--- config.mk ---
export PLATFORM = asap7
export DESIGN_NAME = led_pixel_engine
export DESIGN_NICKNAME = d
export VERILOG_FILES = /design/src/rtl/led_pixel_engine.sv
export SDC_FILE = /design/constraint.sdc
export NUM_CORES = 1
export LEC_CHECK = 0
export BUFFER_PORTS_ARGS = -buffer_cell BUFx4_ASAP7_75t_R
export CORE_MARGIN = 1.5
export CORE_UTILIZATION = 45
export CORNER = WC
export CTS_CLUSTER_SIZE = 25
export DETAILED_ROUTE_END_ITERATION = 12
export PLACE_DENSITY = 0.68
export SLEW_MARGIN = 40
export SYNTH_ARGS = -nofsm -noshare
export SYNTH_HDL_FRONTEND = slang
export SYNTH_SLANG_ARGS = --single-unit
--- constraint.sdc ---
# times in ps, capacitances in fF
create_clock -name clk -period 2380 [get_ports clk]
set_clock_uncertainty 5 [all_clocks]
set_input_delay 238 -clock clk [delete_from_list [all_inputs] [get_ports clk]]
set_output_delay 238 -clock clk [all_outputs]
set_load 1 [all_outputs]
--- src/rtl/led_pixel_engine.sv ---
// Per-pixel colour engine for a WS2811 chain: valid/ready pixel requests, one
// shared 8x8 multiplier sequenced over a per-channel MA/MB/AN/FD loop.
module led_pixel_engine #(
  parameter int CHANNELS = 3,
  parameter int NUMLEDS  = 50
) (
  input  logic                  clk,
  input  logic                  rst_n,
  input  logic                  req_valid,
  output logic                  req_ready,
  input  logic [7:0]            req_index,
  input  logic [1:0]            mode,
  input  logic [2:0]            colmode,
  input  logic [7:0]            blocksize,
  input  logic [8*CHANNELS-1:0] usera,
  input  logic [8*CHANNELS-1:0] userb,
  input  logic [7:0]            masterfader,
  input  logic [7:0]            animationcounter,
  input  logic [7:0]            stepclock,
  output logic                  pix_valid,
  input  logic                  pix_ready,
  output logic [8*CHANNELS-1:0] pix_data
);

  localparam logic [15:0] SPAN = 16'(NUMLEDS + 5);

  typedef enum logic [3:0] {
    S_IDLE, S_PREP, S_PROX, S_LEVEL, S_MA, S_MB, S_AN, S_FD, S_OUT
  } state_t;

  typedef struct packed {
    logic [7:0]            idx;
    logic [1:0]            mode;
    logic [2:0]            colmode;
    logic [7:0]            blk;
    logic [8*CHANNELS-1:0] a;
    logic [8*CHANNELS-1:0] b;
    logic [7:0]            fader;
    logic [7:0]            actr;
    logic [7:0]            step;
  } req_t;

  state_t      state, nxt;
  req_t        cfg;
  logic [1:0]  ch;
  logic [7:0]  norm, prox, col, anim;
  logic [15:0] fracpos, proxa, acc;

  logic [7:0]  mul_a, mul_b;
  logic [15:0] mul_p;
  logic [7:0]  a_c, b_c, col_nxt, anim_nxt, rb_x;
  logic [1:0]  pal;
  logic        last_ch, moving;
  logic [15:0] ipos;

  assign mul_p   = 16'(mul_a) * 16'(mul_b);
  assign last_ch = (ch == 2'(CHANNELS - 1));
  assign moving  = (cfg.colmode == 3'd3) || (cfg.colmode == 3'd6);
  assign ipos    = {cfg.idx, 8'h00};
  assign pal     = cfg.step[1:0] + cfg.idx[1:0];
  assign rb_x    = norm + 8'(85 * int'(ch));

  always_comb begin
    a_c = '0;
    b_c = '0;
    for (int i = 0; i < CHANNELS; i++) begin
      if (ch == 2'(i)) begin
        a_c = cfg.a[8*i +: 8];
        b_c = cfg.b[8*i +: 8];
      end
    end
  end

  // state register
  always_ff @(posedge clk or negedge rst_n) begin
    if (!rst_n) state <= S_IDLE;
    else        state <= nxt;
  end

  // next state
  always_comb begin
    nxt = state;
    case (state)
      S_IDLE:  if (req_valid) nxt = S_PREP;
      S_PREP:  nxt = S_PROX;
      S_PROX:  nxt = S_LEVEL;
      S_LEVEL: nxt = S_MA;
      S_MA:    nxt = S_MB;
      S_MB:    nxt = S_AN;
      S_AN:    nxt = S_FD;
      S_FD:    nxt = last_ch ? S_OUT : S_MA;
      S_OUT:   if (pix_ready) nxt = S_IDLE;
      default: nxt = S_IDLE;
    endcase
  end

  // outputs: handshake and the single multiplier's operand steering
  always_comb begin
    req_ready = (state == S_IDLE);
    mul_a     = '0;
    mul_b     = '0;
    case (state)
      S_PREP: begin mul_a = cfg.idx; mul_b = cfg.blk;  end
      S_MA:   begin mul_a = a_c;     mul_b = norm;     end
      S_MB:   begin mul_a = b_c;     mul_b = ~norm;    end
      S_AN:   begin mul_a = col;     mul_b = (cfg.mode == 2'd2) ? ~prox : prox; end
      S_FD:   begin mul_a = anim;    mul_b = cfg.fader; end
      default: ;
    endcase
  end

  always_comb begin
    col_nxt = '0;
    case (cfg.colmode)
      3'd0:       col_nxt = a_c;
      3'd1:       col_nxt = b_c;
      3'd2, 3'd3: col_nxt = 8'((acc + mul_p) >> 8);
      3'd4: begin
        case (ch)
          2'd0:    col_nxt = (pal == 2'd0 || pal == 2'd3) ? 8'hFF : 8'h00;
          2'd1:    col_nxt = (pal == 2'd1 || pal == 2'd3) ? 8'hFF : 8'h00;
          2'd2:    col_nxt = (pal == 2'd2) ? 8'hFF : 8'h00;
          default: col_nxt = 8'h00;
        endcase
      end
      // triangle wave: 2x on the rising half, 2*(255-x) = 2*~x on the falling half
      3'd5, 3'd6: begin
        if (ch != 2'd3) col_nxt = rb_x[7] ? {~rb_x[6:0], 1'b0} : {rb_x[6:0], 1'b0};
      end
      default:    col_nxt = '0;
    endcase
  end

  always_comb begin
    anim_nxt = '0;
    case (cfg.mode)
      2'd0:       anim_nxt = col;
      2'd1, 2'd2: anim_nxt = mul_p[15:8];
      default:    anim_nxt = '0;
    endcase
  end

  always_ff @(posedge clk or negedge rst_n) begin
    if (!rst_n) begin
      cfg       <= '0;
      ch        <= '0;
      norm      <= '0;
      fracpos   <= '0;
      proxa     <= '0;
      prox      <= '0;
      acc       <= '0;
      col       <= '0;
      anim      <= '0;
      pix_data  <= '0;
      pix_valid <= 1'b0;
    end else begin
      case (state)
        S_IDLE: if (req_valid) begin
          cfg.idx     <= req_index;
          cfg.mode    <= mode;
          cfg.colmode <= colmode;
          cfg.blk     <= blocksize;
          cfg.a       <= usera;
          cfg.b       <= userb;
          cfg.fader   <= masterfader;
          cfg.actr    <= animationcounter;
          cfg.step    <= stepclock;
        end
        S_PREP: begin
          norm    <= mul_p[7:0] + (moving ? cfg.actr : cfg.idx);
          // constant-coefficient product; the shared multiplier is busy with idx*blocksize
          fracpos <= 16'(16'(cfg.actr) * SPAN);
        end
        S_PROX:  proxa <= (fracpos >= ipos) ? fracpos - ipos : ipos - fracpos;
        S_LEVEL: begin
          ch <= '0;
          if (proxa >= 16'd1024)   prox <= 8'h00;
          else if (proxa <= 16'd8) prox <= 8'hFF;
          else                     prox <= 8'(16'd256 - {2'b00, proxa[15:2]});
        end
        S_MA: acc  <= mul_p;
        S_MB: col  <= col_nxt;
        S_AN: anim <= anim_nxt;
        S_FD: begin
          for (int i = 0; i < CHANNELS; i++)
            if (ch == 2'(i)) pix_data[8*i +: 8] <= mul_p[15:8];
          if (last_ch) pix_valid <= 1'b1;
          else         ch        <= ch + 2'd1;
        end
        S_OUT: if (pix_ready) pix_valid <= 1'b0;
        default: ;
      endcase
    end
  end

endmodule

==> impl_metrics.toml, run 1 <==
[cells_and_area]
area_delta_synth_final_pct = 14.6
final_layout_size_suffix_gt1_share_pct = 35.4
layout.nets = 2114
antennaDiodeCount = 0
fill_cells = 2514

[synthesis]
ys_ff_latch = 196
post-synth-top-area-fraction_pct = 33.4
synth_top_cells_by_area = "DFFASRHQNx1_ASAP7_75t_R 33%, AO21x1_ASAP7_75t_R 6.6%, XNOR2x2_ASAP7_75t_R 6.6%"
synthesis.area_per_instance_um2 = 0.134
synth_area_um2 = 222
yosysSeqAreaShare_pct = 33.4
postSynthCellCount = 1662
ys_warn_count = 1
synth_cell_types = 54
ys_async_sr_fraction_pct = 100
netlist.top_cell.by_area = "DFFASRHQNx1_ASAP7_75t_R"
ys.flop_type = "DFFASRHQNx1_ASAP7_75t_R"

[die]
area_of_the_core_um2 = 485
die_height_um = 25.2
core.rowCount = 81
die_area_um2 = 637
initial_utilization_pct = 45.8
die-width_um = 25.2
top_level_ports = 123

[drt]
residual_drc_count = 0
antenna_violating_nets_post_route = 0
route.detailed.vias_per_inst = 7.36
drt_iter0_markers = 376
route.vias.total = 15732
drtPass1Iterations = 5
routed_wirelength_um = 4830
wire_per_inst_um = 2.26

[global_route]
grt_most_used_layer = "M2"
globalRouteTotalUtil_pct = 9.17
overflow = 0
first_pass_grt_wire_length_um = 7500
grt_start_max_net_pins = 66
grt.m4_usage_pct = 2.24
globalRoutem3Util_pct = 18.1
first_global_vias = 13887
m2_usage_pct = 22.4

[setup_path]
timing.critical_path.from_type = "register"
crit_path_end_kind = "register"
worstRegToRegCells = 27
path_depth = 27
critical-path-max-stage-delay_ps = 160
worst-path-buf-inv = 4
timing.critical_path.fanout_max = 15
timing.critical_path.slowest_stage_cell = "DFFASRHQNx1_ASAP7_75t_R"
crit_path_required_time_ps = 2480
criticalPathCategory = "reg -> reg"
critPathArrivalTime_ps = 1791
path_common_cell = "FAx1_ASAP7_75t_R"
cp_top_family = "compound AO/OA/AOI/OAI gates"

[sta]
fin_setup_tns_ps = 0
rsz0062_at_grt = "false"
final_min_period_over_clock_period_pct = 71.0
worst_hold_slack_ps = 77.9
slew_viol_final = 0
worst_slack_ps = 689
actual_slew_at_the_worst_max_slew_pin_ps = 191
setup_violations = 0
relSlewSlack_pct = 40.4
layout_min_cycle_time_ps = 1691
final-hold-violation-count = 0
clock.fmax_mhz = 591

[cts]
clock_tree_from_tritoncts = "built"
cts_setup_buffers = 0
holdBufCountCts = 0
cts_max_level = 4
cts.reportedPaths.clkPinSlew_ps = 22
cts-buffers-inserted = 17
cts.path.max_buffers = 2
cts_num_sinks = 196
gates_resized_cts_repair = 0
clockRootBuffer = "BUFx8_ASAP7_75t_R"
insertion_delay_ps = 124

[worst_hold_path]
min-delay-path-class = "reg -> reg"
worstHoldPathCells = 1

[flow_run]
max_cap_viols = 0

[run_status]
outcome = "finished clean"

[place]
buffer_ports.inserted = 116
post-place-ws_ps = 704
finalWeightedCongestion = 0.603
hpwlAfterDp_um = 3750
[cells by family after synthesis]
logic type               after synthesis  synth area share (%)
XOR/XNOR                             140                  10.1
adder cells (fa/ha/maj)               85                  6.78
AND/OR/NAND/NOR                      534                  21.5
AO/OA/AOI/OAI                        433                  21.1
other                                  1                0.0197
buffers and inverters                273                  7.05
flip-flops                           196                  33.4
[stage by stage]
stage          util, %  cell area [µm²]  std cells
2_1_floorplan        -              231       1857
3_3_place_gp      49.6              241       2050
3_5_place_dp      50.5              245       2090
4_1_cts           52.1              253       2121
5_1_grt           52.5              255       2137
6_report          52.5              255       2137
[layout by cell type (no fill, tap or decap), types with 92 or more instances in the layout]
cell                     netlist  routed
AND2x2_ASAP7_75t_R           117     117
AO21x1_ASAP7_75t_R           169     169
BUFx4_ASAP7_75t_R              0     117
DFFASRHQNx1_ASAP7_75t_R      196     196
INVx1_ASAP7_75t_R            168     167
NAND2x1_ASAP7_75t_R          101     101
NOR2x1_ASAP7_75t_R           150     150
OA21x2_ASAP7_75t_R            95      95
TIEHIx1_ASAP7_75t_R            1     196
XNOR2x2_ASAP7_75t_R           92      92
[registers in the layout, indices dropped and copies added, names as in the netlist]
signal,cells
prox,8
ch,2
col,8
cfg,87
acc,16
norm,8
pix_data,24
fracpos,14
anim,8
proxa,16
pix_valid,1
state,4
[area by class of cell]
cell class                 instances  area (µm²)  area share, %
multi-input combinational       1192         132           51.9
sequential                       196        74.3           29.1
timing repair buffer             186        19.7           7.72
tie                              196        8.57           3.36
inverter                         174        7.76           3.04
clock buffer                      20        5.89           2.31
tap                              162        4.72           1.85
clock inverter                    11        1.68          0.657
[cell usage after synthesis, drive strengths merged, types with 25 or more instances]
master / number
AND3: 52
NOR2: 150
OA21: 95
XNOR2: 94
OR2: 34
AO21: 170
NAND2: 101
DFFASRHQN: 196
OA211: 29
MAJ: 31
INV: 174
BUF: 99
XOR2: 46
AOI21: 29
OAI21: 25
AND2: 119
OR3: 48
FA: 54
[layer usage]
metal	vias to the layer above	part of all wire, %	wire (µm)
M7	-	0	0
M1	5811	-	-
M4	121	10	484
M3	928	49	2360
M2	8870	38	1860
M6	0	0	0
M5	2	2.6	125
[worst paths after layout]
check                         start           to  slack (ps)
max                        state[2]       col[7]         689
min                        proxa[0]     proxa[0]          78
max reg2reg                state[2]       col[7]         689
min reg2reg                proxa[0]     proxa[0]          78
max in group asynchronous     rst_n      cfg[36]        1982
min in group asynchronous     rst_n  pix_data[0]         117
Power of run 1 is left out: the tool's default activity adds up to more than one toggle a clock period on the data nets, which glitch-free logic cannot reach.
==> run 2: changes to the inputs <==
--- a/config.mk
+++ b/config.mk
@@ -11,7 +11,7 @@
 export CORNER = WC
 export CTS_CLUSTER_SIZE = 25
 export DETAILED_ROUTE_END_ITERATION = 12
-export PLACE_DENSITY = 0.68
+export PLACE_DENSITY = 0.71
 export SLEW_MARGIN = 40
 export SYNTH_ARGS = -nofsm -noshare
 export SYNTH_HDL_FRONTEND = slang
==> constraint.sdc (replaced) <==
# times in ps, capacitances in fF
create_clock -name clk -period 1545 [get_ports clk]
set_clock_uncertainty 5 [all_clocks]
set_input_delay 154.5 -clock clk [delete_from_list [all_inputs] [get_ports clk]]
set_output_delay 154.5 -clock clk [all_outputs]
set_load 1 [all_outputs]
==> impl_metrics.toml, run 2 (same netlist as run 1, synthesis figures left out) <==
[sta]
relSlewSlack_pct = 43.2
setup_violations = 0
slew_viol_final = 0
final-hold-violation-count = 0
actual_slew_at_the_worst_max_slew_pin_ps = 182
fin_setup_tns_ps = 0
rsz0062_at_grt = "false"
clock.fmax_mhz = 667
final_min_period_over_clock_period_pct = 97.1
layout_min_cycle_time_ps = 1500
worst_hold_slack_ps = 40.1

[setup_path]
timing.reg2reg.setup_slack_ps = 45
timing.critical_path.slowest_stage_cell = "DFFASRHQNx1_ASAP7_75t_R"
critPathArrivalTime_ps = 1575
crit_path_required_time_ps = 1620
criticalPathCategory = "reg -> reg"
path_common_cell = "FAx1_ASAP7_75t_R"
worst-path-buf-inv = 4
terminus_of_the_critical_flop_to_flop_path = "col[5]"
critical-path-max-stage-delay_ps = 104
path_depth = 27
cp_top_family = "adder cells"
crit-reg2reg-launch = "state[1]"
timing.critical_path.from_type = "register"
cp-endpoint = "col[5]"
timing.critical_path.from = "state[1]"
timing.critical_path.fanout_max = 14
crit_path_end_kind = "register"
worstRegToRegCells = 27

[die]
initial_utilization_pct = 45.8
die_height_um = 25.2
die-width_um = 25.2
core.rowCount = 81
top_level_ports = 123
area_of_the_core_um2 = 485
die_area_um2 = 637

[global_route]
grt_start_max_net_pins = 80
overflow = 0
globalRouteTotalUtil_pct = 9.21
first_global_vias = 14217
first_pass_grt_wire_length_um = 7570

[drt]
routed_wirelength_um = 4820
route.vias.total = 15757
m2Wirelength_um = 1840
wl_m3_um = 2320
highest_layer = "M5"
drt_iter0_markers = 440
drtPass1Iterations = 4
residual_drc_count = 0
m4RoutedLength_um = 499
route.detailed.vias_per_inst = 7.26
wire_per_inst_um = 2.22
antenna_violating_nets_post_route = 0

[cells_and_area]
layout.nets = 2147
largest_registers = "cfg: 87 flops, pix_data: 24 flops"
layout_common_cells = "196 x DFFASRHQNx1_ASAP7_75t_R, 196 x TIEHIx1_ASAP7_75t_R, 168 x AO21x1_ASAP7_75t_R"
largest_register_ff_count = 87
largest-register = "cfg"
antennaDiodeCount = 0
final_layout_size_suffix_gt1_share_pct = 36.7
area_delta_synth_final_pct = 15.8
fill_cells = 2469

[cts]
cts_num_sinks = 196
cts-buffers-inserted = 17
clock_tree_from_tritoncts = "built"
insertion_delay_ps = 121
cts.reportedPaths.clkPinSlew_ps = 22
cts.path.max_buffers = 2
cts_max_level = 4
clockRootBuffer = "BUFx8_ASAP7_75t_R"

[place]
hpwlAfterDp_um = 3830
finalWeightedCongestion = 0.593
buffer_ports.inserted = 116

[worst_hold_path]
min-delay-path-class = "in -> async"

[run_status]
outcome = "finished clean"

[flow_run]
max_cap_viols = 0
-- run 2: cell count changes in the layout (fill, tap and decap cells not counted), sizes merged --
cell	previous run	this run
BUF	206	240
-- run 2: worst min-delay path by stage --
stage | startpoint | depth (start not counted) | to | slack [ps]
floorplan | proxa[14] | 1 | proxa[14] | 74
global placement | proxa[14] | 1 | proxa[14] | 78
detailed placement | proxa[14] | 1 | proxa[14] | 78
CTS | rst_n | 1 | pix_data[1] | 41
global route | rst_n | 1 | pix_data[1] | 37
finish | rst_n | 1 | pix_data[1] | 40
-- run 2: through the flow --
step                      cell area [µm²]  setup WS [ps]  std cells  utilization, %
final                                 258           45.0       2171            53.1
after global routing                  258           3.18       2171            53.1
after CTS                             256           7.09       2162            52.8
after detailed placement              248          -33.6       2124            51.1
after global placement                245          -18.1       2095            50.4
after floorplan                       231           17.5       1857               -
-- run 2: repair_timing --
action / in CTS / in global routing
setup buffers: 6 / 5
setup endpoints to repair: 4 / 8
pin swaps: 2 / 3
hold buffers: 0 / 0
gates resized for setup: 0 / 4
-- run 2: per-layer routing --
metal  up-vias  GRT usage, %
M1        5878             -
M7           -             0
M5           0          2.81
M4         105          2.57
M3         933          17.8
M2        8841          22.1
M6           0             0
-- run 2: final cells by class --
class	instances	area (µm²)	share of cell area, %
inverter	174	7.76	3.01
sequential	196	74.3	28.8
tap	162	4.72	1.83
tie	196	8.57	3.33
clock inverter	11	1.71	0.662
multi-input combinational	1192	132	51.4
clock buffer	21	5.83	2.26
timing repair buffer	219	22.3	8.65
Power of run 2 is left out for the same reason.
==> run 3: changes to the inputs <==
--- a/config.mk
+++ b/config.mk
@@ -5,7 +5,9 @@
 export SDC_FILE = /design/constraint.sdc
 export NUM_CORES = 1
 export LEC_CHECK = 0
+export ABC_AREA = 0
 export BUFFER_PORTS_ARGS = -buffer_cell BUFx4_ASAP7_75t_R
+export CORE_ASPECT_RATIO = 0.9
 export CORE_MARGIN = 1.5
 export CORE_UTILIZATION = 45
 export CORNER = WC
==> impl_metrics.toml, run 3 (same netlist as run 1, synthesis figures left out) <==
[drt]
routed_wirelength_um = 4960
route.detailed.vias_per_inst = 7.27
residual_drc_count = 0
route.vias.total = 15782
wire_per_inst_um = 2.28
drt_iter0_markers = 446
antenna_violating_nets_post_route = 0
drtPass1Iterations = 4

[sta]
layout_min_cycle_time_ps = 1483
rsz0062_at_grt = "false"
slew_viol_final = 0
final-hold-violation-count = 0
relSlewSlack_pct = 44.2
final_min_period_over_clock_period_pct = 96.0
clock.fmax_mhz = 674
fin_setup_tns_ps = 0
setup_violations = 0
worst_slack_ps = 61.6
actual_slew_at_the_worst_max_slew_pin_ps = 178

[run_status]
outcome = "finished clean"

[setup_path]
timing.critical_path.slowest_stage_cell = "DFFASRHQNx1_ASAP7_75t_R"
criticalPathCategory = "reg -> reg"
crit_path_required_time_ps = 1643
path_common_cell = "FAx1_ASAP7_75t_R"
crit_path_end_kind = "register"
critical-path-max-stage-delay_ps = 133
timing.critical_path.from_type = "register"
timing.critical_path.fanout_max = 9
critPathArrivalTime_ps = 1581

[cells_and_area]
layout_common_cells = "196 x DFFASRHQNx1_ASAP7_75t_R, 196 x TIEHIx1_ASAP7_75t_R, 169 x AO21x1_ASAP7_75t_R"
layout.nets = 2156
area.sequential_um2 = 74.3
multiInputGateArea_um2 = 132
fill_cells = 2449
final_cell_count_no_fill = 2172
area_delta_synth_final_pct = 16.4
largest-register = "cfg"
final_layout_size_suffix_gt1_share_pct = 36.9
antennaDiodeCount = 0
post-route-cell-area_um2 = 259
largest_register_ff_count = 87
largest_registers = "cfg: 87 flops, pix_data: 24 flops"

[worst_hold_path]
min-delay-path-class = "in -> async"

[global_route]
grt_start_max_net_pins = 78
overflow = 0
first_pass_grt_wire_length_um = 7710
first_global_vias = 14271
globalRouteTotalUtil_pct = 9.39

[cts]
clock_tree_from_tritoncts = "built"
cts_max_level = 4
cts-buffers-inserted = 17
holdBufCountCts = 0
cts.reportedPaths.clkPinSlew_ps = 23
cts.path.max_buffers = 2
cts_num_sinks = 196
insertion_delay_ps = 125
clockRootBuffer = "BUFx8_ASAP7_75t_R"

[place]
detailed_place.area_um2 = 248
place_inst = 2122
post-place-ws_ps = -26.4
finalWeightedCongestion = 0.609
buffer_ports.inserted = 116
hpwlAfterDp_um = 3940

[die]
initial_utilization_pct = 45.8
die_area_um2 = 637
top_level_ports = 123
area_of_the_core_um2 = 486
core.rowCount = 77
die-width_um = 26.4
die_height_um = 24.1

[flow_run]
max_cap_viols = 0
run 3: repair_timing:
item,CTS,global route
endpoints found under the setup margin,5,11
setup buffers,2,8
cloned,0,0
endpoints found under the hold margin,0,0
pin swaps,1,7
resized for setup,0,6
run 3: path summary, 6_finish.rpt:
check                           slack [ps]           to       from  cells after the start
worst max-delay path                    62       col[7]   state[3]                     28
worst min-delay path                    48      cfg[72]      rst_n                      1
worst max register to register          62       col[7]   state[3]                     28
worst min register to register          78     proxa[0]   proxa[0]                      1
max in group asynchronous             1104  pix_data[3]      rst_n                      7
min in group clk                        66      cfg[42]  userb[18]                      2
run 3: final cells by class:
cell class / instances / area share (%)
inverters: 174 / 2.99
clock buffers: 18 / 2.12
flip-flops and latches: 196 / 28.7
clock inverters: 14 / 1.14
well taps: 154 / 1.73
multi-input cells: 1192 / 51.1
tie cells: 196 / 3.31
repair buffers: 228 / 8.89
run 3: stage by stage:
step | util [%] | hold slack [ps]
after global placement | 50.2 | 77.8
after floorplan | - | 73.8
after CTS | 52.8 | 48.0
after detailed placement | 51.0 | 77.2
after global routing | 53.3 | 48.1
final | 53.3 | 47.8
run 3: routing by layer:
| metal | track usage [%] | part of all wire [%] | up-vias | wire length, µm |
|---|---|---|---|---|
| M7 | 0 | 0 | - | 0 |
| M6 | 0 | 0 | 0 | 0 |
| M5 | 1.55 | 1.7 | 2 | 82 |
| M4 | 3.21 | 13 | 62 | 643 |
| M3 | 17.6 | 46 | 997 | 2300 |
| M2 | 23.9 | 39 | 8822 | 1940 |
| M1 | - | - | 5899 | - |
run 3: worst max-delay path: cells and delay by family, from the launching register on:
| kind | cells | cell delay (ps) |
|---|---|---|
| AOI/OAI and AO/OA | 8 | 349 |
| xor gates and xnor gates | 1 | 53 |
| adders and majority gates | 6 | 343 |
| buffers and inverters | 5 | 210 |
| DFF | 1 | 133 |
| and+or+nand+nor | 8 | 372 |
Power of run 3 is left out for the same reason.
